**src/rtl/timer_pkg.sv**
```systemverilog
// rtl/timer_pkg.sv - shared state encoding, BCD limits and clamp helper for timer_ctrl
package timer_pkg;

  typedef enum logic [1:0] {
    ST_IDLE  = 2'd0,
    ST_RUN   = 2'd1,
    ST_PAUSE = 2'd2,
    ST_DONE  = 2'd3
  } state_t;

  localparam int SEC_T_MAX = 5;
  localparam int ONES_MAX  = 9;

  function automatic logic [3:0] bcd_clamp(input logic [3:0] v, input logic [3:0] m);
    return (v > m) ? m : v;
  endfunction

endpackage

```
**src/rtl/bcd_digit_dn.sv**
```systemverilog
// rtl/bcd_digit_dn.sv - one decrementing BCD digit with clamped load and borrow chain
module bcd_digit_dn
  import timer_pkg::*;
#(
  parameter int MAX = ONES_MAX
) (
  input  logic       clk,
  input  logic       rst_n,
  input  logic       clr,
  input  logic       load,
  input  logic [3:0] din,
  input  logic       borrow_in,
  output logic       borrow_out,
  output logic [3:0] q
);

  localparam logic [3:0] MAXV = 4'(MAX);

  // Borrow ripples combinationally so the whole MM:SS chain updates on one edge.
  assign borrow_out = borrow_in && (q == 4'd0);

  always_ff @(posedge clk or negedge rst_n) begin
    if (!rst_n) begin
      q <= 4'd0;
    end else if (clr) begin
      q <= 4'd0;
    end else if (load) begin
      q <= bcd_clamp(din, MAXV);
    end else if (borrow_in) begin
      q <= (q == 4'd0) ? MAXV : q - 4'd1;
    end
  end

endmodule

```
**src/rtl/timer_ctrl.sv**
```systemverilog
// rtl/timer_ctrl.sv - MM:SS countdown timer: prescaler, BCD borrow chain and run/pause/done FSM
module timer_ctrl
  import timer_pkg::*;
#(
  parameter int TICK_DIV = 50000000,
  parameter int CNT_W    = 26
) (
  input  logic       clk,
  input  logic       rst_n,
  input  logic       start,
  input  logic       pause,
  input  logic       clear,
  input  logic       load,
  input  logic [2:0] set_min_t,
  input  logic [3:0] set_min_o,
  input  logic [2:0] set_sec_t,
  input  logic [3:0] set_sec_o,
  output logic [3:0] min_t,
  output logic [3:0] min_o,
  output logic [3:0] sec_t,
  output logic [3:0] sec_o,
  output logic       running,
  output logic       alarm,
  output logic       done
);

  state_t           state, state_nxt;
  logic [CNT_W-1:0] cnt;
  logic             load_ok, wrap, tick, last, nonzero;
  logic             b_so, b_st, b_mo, unused_borrow;

  assign nonzero = |{min_t, min_o, sec_t, sec_o};
  assign load_ok = load && !clear && (state != ST_RUN);
  assign wrap    = (state == ST_RUN) && (cnt == CNT_W'(TICK_DIV - 1));
  assign tick    = wrap && !clear;
  // The tick that takes 00:01 to 00:00 ends the count on the same edge.
  assign last    = tick && (min_t == 4'd0) && (min_o == 4'd0) &&
                   (sec_t == 4'd0) && (sec_o == 4'd1);

  always_comb begin
    state_nxt = state;
    if (clear || load_ok) begin
      state_nxt = ST_IDLE;
    end else begin
      case (state)
        ST_IDLE:  if (start && !pause && nonzero) state_nxt = ST_RUN;
        ST_RUN:   if (last) state_nxt = ST_DONE;
                  else if (pause) state_nxt = ST_PAUSE;
        ST_PAUSE: if (start && !pause) state_nxt = ST_RUN;
        default:  state_nxt = state;
      endcase
    end
  end

  always_ff @(posedge clk or negedge rst_n) begin
    if (!rst_n) begin
      state   <= ST_IDLE;
      running <= 1'b0;
      alarm   <= 1'b0;
      done    <= 1'b0;
    end else begin
      state   <= state_nxt;
      running <= (state_nxt == ST_RUN);
      alarm   <= (state_nxt == ST_DONE);
      done    <= (state_nxt == ST_DONE) && (state != ST_DONE);
    end
  end

  // Held outside RUN so a resume keeps the partial second; wrap also zeroes it on entry to DONE.
  always_ff @(posedge clk or negedge rst_n) begin
    if (!rst_n) begin
      cnt <= '0;
    end else if (clear || load_ok) begin
      cnt <= '0;
    end else if (state == ST_RUN) begin
      cnt <= wrap ? '0 : cnt + 1'b1;
    end
  end

  bcd_digit_dn #(.MAX(ONES_MAX)) u_sec_o (
    .clk(clk), .rst_n(rst_n), .clr(clear), .load(load_ok), .din(set_sec_o),
    .borrow_in(tick), .borrow_out(b_so), .q(sec_o)
  );

  bcd_digit_dn #(.MAX(SEC_T_MAX)) u_sec_t (
    .clk(clk), .rst_n(rst_n), .clr(clear), .load(load_ok), .din({1'b0, set_sec_t}),
    .borrow_in(b_so), .borrow_out(b_st), .q(sec_t)
  );

  bcd_digit_dn #(.MAX(ONES_MAX)) u_min_o (
    .clk(clk), .rst_n(rst_n), .clr(clear), .load(load_ok), .din(set_min_o),
    .borrow_in(b_st), .borrow_out(b_mo), .q(min_o)
  );

  bcd_digit_dn #(.MAX(SEC_T_MAX)) u_min_t (
    .clk(clk), .rst_n(rst_n), .clr(clear), .load(load_ok), .din({1'b0, set_min_t}),
    .borrow_in(b_mo), .borrow_out(unused_borrow), .q(min_t)
  );

endmodule

```
**config.mk**
```make
export PLATFORM = asap7
export DESIGN_NAME = timer_ctrl
export DESIGN_NICKNAME = d
export VERILOG_FILES = /design/src/rtl/timer_pkg.sv /design/src/rtl/bcd_digit_dn.sv /design/src/rtl/timer_ctrl.sv
export SDC_FILE = /design/constraint.sdc
export NUM_CORES = 1
export LEC_CHECK = 0
export BUFFER_PORTS_ARGS = -buffer_cell BUFx2_ASAP7_75t_R
export CELL_PAD_IN_SITES_DETAIL_PLACEMENT = 1
export CELL_PAD_IN_SITES_GLOBAL_PLACEMENT = 2
export CORE_ASPECT_RATIO = 1.75
export CORE_MARGIN = 1.2
export CORE_UTILIZATION = 43
export CORNER = TC
export DETAILED_ROUTE_END_ITERATION = 7
export PLACE_DENSITY_LB_ADDON = 0.12
export SETUP_SLACK_MARGIN = 2.0
export SLEW_MARGIN = 20
export SYNTH_ARGS = -nofsm -noshare
export SYNTH_HDL_FRONTEND = slang
export SYNTH_SLANG_ARGS = --single-unit
```
**constraint.sdc**
```tcl
# times in ps, capacitances in fF
create_clock -name clk -period 750 [get_ports clk]
set_input_delay 37.5 -clock clk [delete_from_list [all_inputs] [get_ports clk]]
set_output_delay 37.5 -clock clk [all_outputs]
set_load 10 [all_outputs]
```
======== Word level (Yosys, flattened, before mapping) ========
Cells that the tools add are included.
storage, ports and cells
  flip-flop bits (word level) ............. 47
  input port bits ......................... 20
  output and inout bits ................... 19
  logic and storage cells ................. 83
cells by class
  add/subtract/negate cells ............... 5
  magnitude comparators ................... 4
  equal/unequal tests ..................... 8
  muxes and demuxes ....................... 29
  reductions and logical operators ........ 28
operators by type and width
  cell                   number
  $mux 26                3
  $mux 4                 18
  $add 26x1->26 const B  1
  $eq 26x26->1 const B   1
  $logic_not 4->1        4
  $reduce_or 16->1       1
  $sub 4x1->4 const B    4
  $logic_and 1x1->1      14
  $reduce_bool 3->1      4
  $mux 2                 5
  $gt 4x4->1 const B     2
  $gt 3x3->1 const B     2
  $mux 3                 2
  $pmux 2 s3             1
  $eq 2x1->1 const B     2
  $eq 2x2->1 const B     2
  $eq 4x1->1 const B     1
  $logic_not 1->1        2
  $logic_not 2->1        1
  $ne 2x1->1 const B     1
  $ne 2x2->1 const B     1
  $reduce_bool 2->1      1
  $logic_or 1x1->1       1

======== Logic depth before layout (Yosys ltp) ========
Gate-level depths: netlist of run 1.
  word-level depth ........................ 12
  mapped depth ............................ 8
  mapped depth without buffers ............ 5

======== Modules after synthesis ========
Synthesis of run 1 repeated with hierarchy kept, for this count alone.
second synthesis, totals
  cell total of the unflattened synthesis .. 313
  area, all modules ....................... 42.297 µm²
modules (own cells, without submodules)
  module                       times used  cells an instance  area an instance (µm²)  seq. area each (µm²)
  timer_ctrl                   1           165                24.859                  11.751
  bcd_digit_dn at u_min_o ...  2           41                 4.899                   1.516
  bcd_digit_dn at u_min_t ...  2           33                 3.820                   1.516

======== Worst setup path before layout of run 1 ========
No wires, ideal clock.
  path kind ............................... register -> register
  start ................................... reg cnt[0]
  end ..................................... reg cnt[18]
  setup time .............................. 18.8 ps
  data arrival time ....................... 302.2 ps
  data required time ...................... 731.2 ps
  setup slack ............................. 429.0 ps
  stages on the path, launching flop included .. 7
  buffers on the path ..................... 1
  clock period less this slack ............ 321.0 ps
  cells stage by stage .................... DFFASRHQNx1 > OR4x2 > OR3x1 > BUFx3 > OR5x1 > XOR2x2 > AND2x2
on the way
  cells in the longest elaborated chain, start to end .. 5
  elaborated cells between the ends (all ways) .. 6
  those cells by class .................... add/sub: 1; eq/ne: 1; mux: 3; reduce/logical: 1
RTL lines
  item                                                                   RTL line          text
  start, declared                                                        timer_ctrl.sv:28  logic [CNT_W-1:0] cnt;
  start signal, assigned                                                 timer_ctrl.sv:76  cnt <= wrap ? '0 : cnt + 1'b1;
  parallel branches: the longest is 2 deep, another holds $add 26x1->26  --
  $mux 26 (*)                                                            timer_ctrl.sv:76
  $mux 26 (*)                                                            timer_ctrl.sv:75  end else if (state == ST_RUN) begin
  $mux 26 (*)                                                            timer_ctrl.sv:73  end else if (clear || load_ok) begin
Mark *: on every way between the ends. The select of a mux whose other input is x is not followed.
A chain may end at the register's enable or synchronous reset.

======== Worst setup path after layout of run 1 ========
  start ................................... reg state[0]
  end ..................................... reg cnt[13]
on the way
  cells in the longest elaborated chain, start to end .. 5
  elaborated cells between the ends (all ways) .. 9
  those cells by class .................... eq/ne: 2; mux: 3; reduce/logical: 4
RTL lines
  item                    RTL line                            text
  start, declared         timer_ctrl.sv:27                    state_t state, state_nxt;
  start signal, assigned  timer_ctrl.sv:62                    state <= state_nxt;
  $eq 2x1->1              timer_ctrl.sv:34, timer_ctrl.sv:75
  $logic_and 1x1->1       timer_ctrl.sv:34                    assign wrap = (state == ST_RUN) && (cnt == CNT_W'(TICK_DIV - 1));
  $mux 26                 timer_ctrl.sv:76
  $mux 26                 timer_ctrl.sv:75
  $mux 26                 timer_ctrl.sv:73
Parallel ways exist; a longest one is shown, timed or not. The select of a mux whose other input is x is not followed.

==> flow_summary.yaml, run 1 <==
status:
  status: "completed"
power:
  leakage_uw: 0.0357
  p_per_area_nw_per_um2: 3010
  power_uw: 160
  pwr-share-seq_pct: 34.5
  peakVddDrop_mv: 1.02
  p_sw_uw: 67.2
  p_sw_share_pct: 41.9
  clkPwrFrac_pct: 28.8
  power_frac_comb_pct: 36.7
  p_int_uw: 92.9
global_routing:
  overflow: 0
  track_usage_pct: 8.46
  grt_pass1_wl_um: 1760
  grt_pass1_vias: 3511
  grt_max_degree: 48
route:
  final_antenna_net_count: 0
  drc: 0
  routed_wl_um: 1120
  avgViaCountPerCell: 6.96
  wl_per_cell_um: 2.18
  vias: 3577
  firstDrtPassIters: 4
  first_iter_violations: 99
yosys:
  avgSynthCellArea_um2: 0.135
  synthesis.area_um2: 46.0
  ys_ff_latch: 47
  ys_seq_area_share_pct: 38.7
  synth_cell_types: 39
  syn_inst: 340
  synth.yosys.warnings: 1
clocking:
  holdBufCountCts: 0
  cts_buffers: 5
  clkSlewWorstSetupHoldPaths_ps: 28
  clockRootBuffer: "BUFx4"
  clkLatencyLatePin_ps: 59
  clock_tree.buffer_depth: 2
  cts_tree: "built"
  cts_resized: 0
  clkSinkCount: 47
  htree_levels: 2
  postCtsSetupBuffers: 0
floorplanning:
  start_util_pct: 43.8
  dieArea_um2: 164
  fp.dieH_um: 16.1
  core_um2: 105
  io-pin-count: 39
  rows: 50
  dieWidth_um: 10.2
setup_path:
  cp-end-kind: "flip-flop"
  critical-path-max-stage-delay_ps: 85
  path_cells: "INVx1 > AO211x2 > NAND2x1 > NOR2x1 > OA211x2"
  cp-start-kind: "flip-flop"
  cp.arrival_ps: 443
  path_class: "reg -> reg"
  critPathLaunch: "state[0]$_DFF_PN0_"
  rr_startpoint: "state[0]$_DFF_PN0_"
  critPathSlowestCell: "DFFASRHQNx1"
  reg2reg_slack_ps: 359
  path_max_fanout: 13
  r2r_cells: 5
  worstPathRequired_ps: 802
final_layout:
  multi_input_area_um2: 25.1
  insertedDiodeCount: 0
  syn_to_final_growth_pct: 15.6
  drive_gt1_share_pct: 29.0
  fin_nets: 433
  seq_area_um2: 17.8
  final_area_um2: 53.2
  final_cell_mix: "DFFASRHQNx1 (47), TIEHIx1 (47), BUFx2 (39)"
  fillers: 752
timing:
  timing_hold_violations_final: 0
  setup-tns-final_ps: 0
  skew_ps: 4.45
  setup_viol_count_final: 0
  slew_headroom_pct: 34.2
  rsz0062_at_grt: "false"
  whs_ps: 11.9
  max_freq_mhz: 2560
  post-route-min-period_ps: 391
  drv_slew: 0
  fin_crit_sh_pct: 52.1
  worstMarginPinSlew_ps: 210
worst_hold_path:
  hp-class: "in -> async"
place:
  dp_hpwl_um: 855
  gp_congestion: 0.563
  port_buffers: 38
  place_area_um2: 52.3
run:
  maxCapViolations: 0
-- cells in the mapped netlist --
| master | instances | area, µm² |
|---|---|---|
| AND2x2 | 19 | 1.66 |
| AND3x1 | 22 | 1.92 |
| AND3x2 | 2 | 0.204 |
| AND4x1 | 11 | 1.12 |
| AND5x1 | 2 | 0.233 |
| AO211x2 | 2 | 0.467 |
| AO21x1 | 19 | 1.66 |
| AO21x2 | 1 | 0.102 |
| AO22x2 | 1 | 0.146 |
| AO31x2 | 1 | 0.233 |
| AO32x1 | 4 | 0.467 |
| AOI211x1 | 1 | 0.175 |
| AOI21x1 | 8 | 0.933 |
| AOI221x1 | 1 | 0.204 |
| AOI22x1 | 3 | 0.437 |
| BUFx2 | 11 | 0.802 |
| BUFx3 | 6 | 0.525 |
| BUFx6f | 1 | 0.146 |
| DFFASRHQNx1 | 47 | 17.8 |
| INVx1 | 36 | 1.57 |
| NAND2x1 | 20 | 1.75 |
| NAND3x1 | 2 | 0.321 |
| NOR2x1 | 10 | 0.875 |
| NOR3x1 | 4 | 0.642 |
| OA211x2 | 15 | 1.75 |
| OA21x2 | 12 | 1.22 |
| OA221x2 | 1 | 0.233 |
| OA33x2 | 1 | 0.146 |
| OAI21x1 | 14 | 1.63 |
| OAI22x1 | 1 | 0.146 |
| OR2x2 | 7 | 0.612 |
| OR2x4 | 1 | 0.117 |
| OR3x1 | 24 | 2.10 |
| OR4x1 | 12 | 1.22 |
| OR4x2 | 2 | 0.233 |
| OR5x1 | 6 | 0.700 |
| TIEHIx1 | 1 | 0.0437 |
| XNOR2x2 | 1 | 0.160 |
| XOR2x2 | 8 | 1.28 |
-- kinds of logic (layout without fill, tap and decap cells) --
group,after synthesis,after routing,share of synthesized area (%)
DFF,47,47,38.7
AOI/OAI and AO/OA,85,85,21.6
other,1,47,0.0950
and+or+nand+nor,144,144,29.8
xor gates and xnor gates,9,9,3.14
buffers and inverters,54,82,6.62
-- power groups by stage --
stage               logic, µW  clock network [µW]  registers [µW]
detailed placement       58.7                   0            56.7
floorplan                48.0                   0            55.6
global placement         58.6                   0            56.6
finish                   58.7                46.2            55.2
global route             61.2                48.8            55.5
CTS                      58.9                46.5            55.2
-- area by class of cell --
cell class / count / share of cell area, %
Clock buffer: 8 / 1.75
Inverter: 36 / 2.96
Multi-Input combinational cell: 238 / 47.2
Sequential cell: 47 / 33.5
Tap cell: 100 / 5.48
Tie cell: 47 / 3.87
Timing Repair Buffer: 38 / 5.21
-- final timing paths --
check                                           end
setup reg to reg                cnt[13]$_DFFE_PN0P_
hold / removal                   cnt[4]$_DFFE_PN0P_
max in group asynchronous       cnt[24]$_DFFE_PN0P_
min in group clk           u_sec_o.q[1]$_DFFE_PN0P_
setup / recovery                cnt[13]$_DFFE_PN0P_
hold reg to reg                 cnt[25]$_DFFE_PN0P_
-- sequential cells by signal, summed over array words and instances, names as in the netlist --
name,flops
cnt,26
u_min_o.q,4
u_min_t.q,4
u_sec_o.q,4
u_sec_t.q,4
state,2
alarm,1
done,1
running,1
-- through the flow --
stage,worst slack (ps),utilization (%),std cells
after CTS,363,50.7,514
after global routing,346,50.7,514
after floorplan,429,-,386
after global placement,374,49.8,506
after detailed placement,372,49.8,506
final,359,50.7,514
-- per-layer routing --
| metal | routed length, µm | GRT usage (%) |
|---|---|---|
| M7 | 0 | 0 |
| M6 | 0 | 0 |
| M5 | 27 | 2.26 |
| M4 | 55 | 1.62 |
| M3 | 666 | 20.7 |
| M2 | 368 | 15.6 |
-- critical path, delay by kind of cell, from the launching register on --
kind	cells	cell delay (ps)
compound gates	2	114
buf+inv	1	37
simple gates	2	143
flops	1	85
Power figures use the tool's default switching activity.
==> run 2, diff against run 1 <==
CORE_UTILIZATION = 36   (was 43)
clock period = 350 ps   (was 750 ps; I/O delays follow)
==> flow_summary.yaml, run 2 (synthesized netlist as in run 1, its figures left out) <==
status:
  status: "completed"
setup_path:
  cp.arrival_ps: 383
  path_class: "reg -> reg"
  cp_top_family: "simple AND/OR/NAND/NOR gates"
  cp-end-kind: "flip-flop"
  critical-path-max-stage-delay_ps: 72
  worstPathRequired_ps: 393
  cp_num_buf_inv: 1
  path_cells: "OR4x2 > OR3x1 > BUFx3 > OR5x1 > XOR2x2 > AND2x2"
  path_max_fanout: 8
  cp-start-kind: "flip-flop"
  critPathSlowestCell: "DFFASRHQNx1"
timing:
  post-route-min-period_ps: 339
  setup_viol_count_final: 0
  rsz0062_at_grt: "false"
  slew_headroom_pct: 33.3
  skew_ps: 4.12
  fin_crit_sh_pct: 96.9
  max_freq_mhz: 2950
  timing_hold_violations_final: 0
  setup-tns-final_ps: 0
  worstMarginPinSlew_ps: 213
  drv_slew: 0
final_layout:
  largest_reg_flops: 26
  insertedDiodeCount: 0
  top_register: "cnt"
  final_common_cell: "BUFx2"
  drive_gt1_share_pct: 34.7
  final_cells: 558
  fin_nets: 469
  syn_to_final_growth_pct: 22.5
  final_cell_mix: "BUFx2 (48), DFFASRHQNx1 (47), TIEHIx1 (47)"
  finish.utilization_pct: 45.6
clocking:
  cts_resized: 0
  cts_buffers: 5
  htree_levels: 2
  clkSlewWorstSetupHoldPaths_ps: 30
  clkSinkCount: 47
  clkLatencyLatePin_ps: 60
  postCtsSetupBuffers: 0
  cts_tree: "built"
  clock_tree.buffer_depth: 2
  clockRootBuffer: "BUFx4"
route:
  first_iter_violations: 98
  firstDrtPassIters: 4
  avgViaCountPerCell: 6.58
  wl_m3_um: 702
  vias: 3673
  drc: 0
  final_antenna_net_count: 0
  dr_wl_m4_um: 57
  wl_per_cell_um: 2.13
  wl_m2_um: 398
  routed_wl_um: 1190
power:
  leakage_uw: 0.0413
  p_per_area_nw_per_um2: 6160
  peakVddDrop_mv: 1.74
global_routing:
  grt_pass1_vias: 3722
  overflow: 0
  track_usage_pct: 7.77
  grt_max_degree: 48
  grt_pass1_wl_um: 1880
place:
  port_buffers: 38
  placed_cells: 540
  gp_congestion: 0.574
  dp_hpwl_um: 906
floorplanning:
  start_util_pct: 37.2
  fp.dieH_um: 17.4
  io-pin-count: 39
  dieWidth_um: 10.9
  core_um2: 124
  dieArea_um2: 190
  rows: 54
worst_hold_path:
  hp-class: "in -> reg"
run:
  maxCapViolations: 0
-- run 2: through the flow --
| step | hold WS (ps) | total power, µW | worst slack, ps | cell area (µm²) |
|---|---|---|---|---|
| 3_5_place_dp | 55.9 | 250 | 17.8 | 54.8 |
| 2_1_floorplan | -3.66 | 222 | 29.0 | 48.0 |
| 6_report | 3.24 | 347 | 10.7 | 56.4 |
| 4_1_cts | 2.11 | 350 | 11.6 | 56.4 |
| 5_1_grt | 6.30 | 360 | 4.00 | 56.4 |
| 3_3_place_gp | 56.5 | 249 | 21.1 | 54.8 |
-- run 2: metal layers --
metal  GRT usage, %  share of wire (%)  vias to the layer above
M1                -                  -                     1387
M2             14.2                 33                     2114
M3             19.2                 59                      146
M4             1.54                4.8                       26
M5             2.09                2.7                        0
M6                0                  0                        0
M7                0                  0                        -
-- run 2: path summary, 6_finish.rpt --
kind / start / endpoint / slack (ps) / depth (start not counted)
max: cnt[2]$_DFFE_PN0P_ / cnt[15]$_DFFE_PN0P_ / 11 / 6
min: set_sec_t[1] / u_sec_t.q[1]$_DFFE_PN0P_ / 3 / 5
max reg2reg: cnt[2]$_DFFE_PN0P_ / cnt[15]$_DFFE_PN0P_ / 11 / 6
min reg2reg: cnt[25]$_DFFE_PN0P_ / cnt[25]$_DFFE_PN0P_ / 65 / 1
max in group asynchronous: rst_n / cnt[7]$_DFFE_PN0P_ / 294 / 2
min in group asynchronous: rst_n / cnt[12]$_DFFE_PN0P_ / 12 / 2
-- run 2: power breakdown --
part           internal, µW  switching (µW)
clock network          41.0            57.6
registers               107            10.5
logic                  48.0            83.4
total                   196             152
-- run 2: worst reg2reg max path, stage by stage (launching register included) --
cell and delay, ps:
DFFASRHQNx1 72, OR4x2 55, OR3x1 52, BUFx3 35, OR5x1 53, XOR2x2 37, AND2x2 19
-- run 2: what timing repair did --
item | in CTS | in global routing
endpoints found under the setup margin | 0 | 0
hold buffers | 10 | 0
endpoints found under the hold margin | 9 | 0
-- run 2: final cells by class --
cell class | instances | area, µm²
inverter | 36 | 1.57
clock inverter | 2 | 0.175
tie | 47 | 2.06
fill | 841 | 67.2
tap | 108 | 3.15
sequential | 47 | 17.8
multi-input combinational | 238 | 25.1
clock buffer | 6 | 0.714
timing repair buffer | 74 | 5.77
==> run 3, diff against run 2 <==
GPL_ROUTABILITY_DRIVEN = 1   (was unset)
clock period = 310 ps   (was 350 ps; I/O delays follow)
==> flow_summary.yaml, run 3 (synthesized netlist as in run 1, its figures left out) <==
status:
  status: "completed"
setup_path:
  worstPathRequired_ps: 353
  path_cells: "OR4x2 > OR3x1 > BUFx6f > OR5x1 > XOR2x2 > AND2x2"
  cp-end-kind: "flip-flop"
  path_class: "reg -> reg"
  critPathSlowestCell: "DFFASRHQNx1"
  critical-path-max-stage-delay_ps: 65
  cp.arrival_ps: 346
  cp-start-kind: "flip-flop"
  path_max_fanout: 10
power:
  p_per_area_nw_per_um2: 6830
  leakage_uw: 0.0477
  peakVddDrop_mv: 2.19
timing:
  max_freq_mhz: 3300
  timing_hold_violations_final: 0
  setup_viol_count_final: 0
  post-route-min-period_ps: 303
  skew_ps: 4.81
  rsz0062_at_grt: "true"
  whs_ps: 2.70
  fin_crit_sh_pct: 97.9
  worstMarginPinSlew_ps: 212
  slew_headroom_pct: 33.7
  drv_slew: 0
final_layout:
  final_common_cell: "BUFx3"
  largest_reg_flops: 26
  syn_to_final_growth_pct: 29.4
  fin_nets: 501
  top_register: "cnt"
  insertedDiodeCount: 0
  final_cell_mix: "BUFx3 (52), BUFx2 (48), DFFASRHQNx1 (47), TIEHIx1 (47), INVx1 (36)"
  final_cells: 590
  fillers: 865
  drive_gt1_share_pct: 38.8
worst_hold_path:
  hp-class: "in -> reg"
global_routing:
  grt_pass1_vias: 3772
  grt_pass1_wl_um: 1930
  track_usage_pct: 8.00
  overflow: 0
  grt_max_degree: 48
place:
  port_buffers: 38
  placed_cells: 563
  gp_congestion: 0.603
  dp_hpwl_um: 957
floorplanning:
  start_util_pct: 37.2
  dieArea_um2: 190
  dieWidth_um: 10.9
  core_um2: 124
  fp.dieH_um: 17.4
  io-pin-count: 39
  rows: 54
run:
  maxCapViolations: 0
clocking:
  clkSinkCount: 47
  clkLatencyLatePin_ps: 60
  clkSlewWorstSetupHoldPaths_ps: 28
  clockRootBuffer: "BUFx4"
  cts_tree: "built"
  cts_buffers: 5
  htree_levels: 2
  clock_tree.buffer_depth: 2
route:
  first_iter_violations: 87
  routed_wl_um: 1260
  avgViaCountPerCell: 6.40
  final_antenna_net_count: 0
  vias: 3774
  firstDrtPassIters: 4
  wl_per_cell_um: 2.13
  drc: 0
[run 3: cell types whose count changed in the layout (fill, tap and decap cells not counted)]
cell	change
INVx5	-1
BUFx6f	+5
BUFx8	+1
OR4x1	+1
BUFx3	+26
[run 3: what timing repair did]
action                                  CTS  global route
pin swaps                                 0             7
cloned                                    0             1
setup buffers                             2             6
resized for setup                         0             0
hold buffers                             10             0
endpoints found under the setup margin    2            11
endpoints found under the hold margin    18             0
[run 3: metrics by stage]
| step | worst slack, ps | power (µW) | instance area, µm² | TNS [ps] | util, % |
|---|---|---|---|---|---|
| 6_report | 6.61 | 407 | 59.6 | 0 | 48.2 |
| 4_1_cts | 2.16 | 408 | 58.9 | 0 | 47.7 |
| 3_3_place_gp | 4.19 | 290 | 57.1 | 0 | 46.2 |
| 5_1_grt | 0.430 | 421 | 59.6 | 0 | 48.2 |
| 3_5_place_dp | 4.55 | 290 | 57.1 | 0 | 46.2 |
| 2_1_floorplan | -11.0 | 251 | 48.0 | -12.0 | - |
[run 3: area by class of cell]
cell class	count	area [µm²]	share of cell area [%]
multi-input combinational	239	25.2	42.4
sequential	47	17.8	29.9
timing repair buffer	105	8.78	14.7
tap	108	3.15	5.29
tie	47	2.06	3.45
inverter	36	1.57	2.64
clock buffer	7	0.889	1.49
clock inverter	1	0.0729	0.122
[run 3: worst max-delay path: cells and delay by family, from the launching register on]
kind | cells | cell delay, ps
XOR/XNOR | 1 | 37
buffers and inverters | 1 | 24
flip-flops | 1 | 65
AND/OR/NAND/NOR | 4 | 160
[run 3: path summary, 6_finish.rpt]
kind,from,to,slack (ps),cells after the start
setup / recovery,cnt[0]$_DFFE_PN0P_,cnt[15]$_DFFE_PN0P_,7,6
hold / removal,set_sec_t[1],u_sec_t.q[1]$_DFFE_PN0P_,3,5
setup reg to reg,cnt[0]$_DFFE_PN0P_,cnt[15]$_DFFE_PN0P_,7,6
hold reg to reg,cnt[25]$_DFFE_PN0P_,cnt[25]$_DFFE_PN0P_,67,1
max in group asynchronous,rst_n,cnt[8]$_DFFE_PN0P_,256,2
min in group asynchronous,rst_n,cnt[23]$_DFFE_PN0P_,9,2
[run 3: report_power, final]
group	internal [µW]	total, µW	leakage (µW)	switching, µW
Clock	55.0	118	0.00122	62.8
Sequential	121	131	0.00695	9.90
Combinational	60.5	159	0.0396	98.2
[run 3: metal layers]
| layer | share of wire (%) | vias to the layer above | global-route usage [%] | wire length [µm] |
|---|---|---|---|---|
| M1 | - | 1454 | - | - |
| M2 | 33 | 2169 | 14.1 | 411 |
| M3 | 60 | 119 | 20.2 | 760 |
| M4 | 4.1 | 32 | 1.33 | 52 |
| M5 | 2.5 | 0 | 2.28 | 32 |
| M6 | 0 | 0 | 0 | 0 |
| M7 | 0 | - | 0 | 0 |
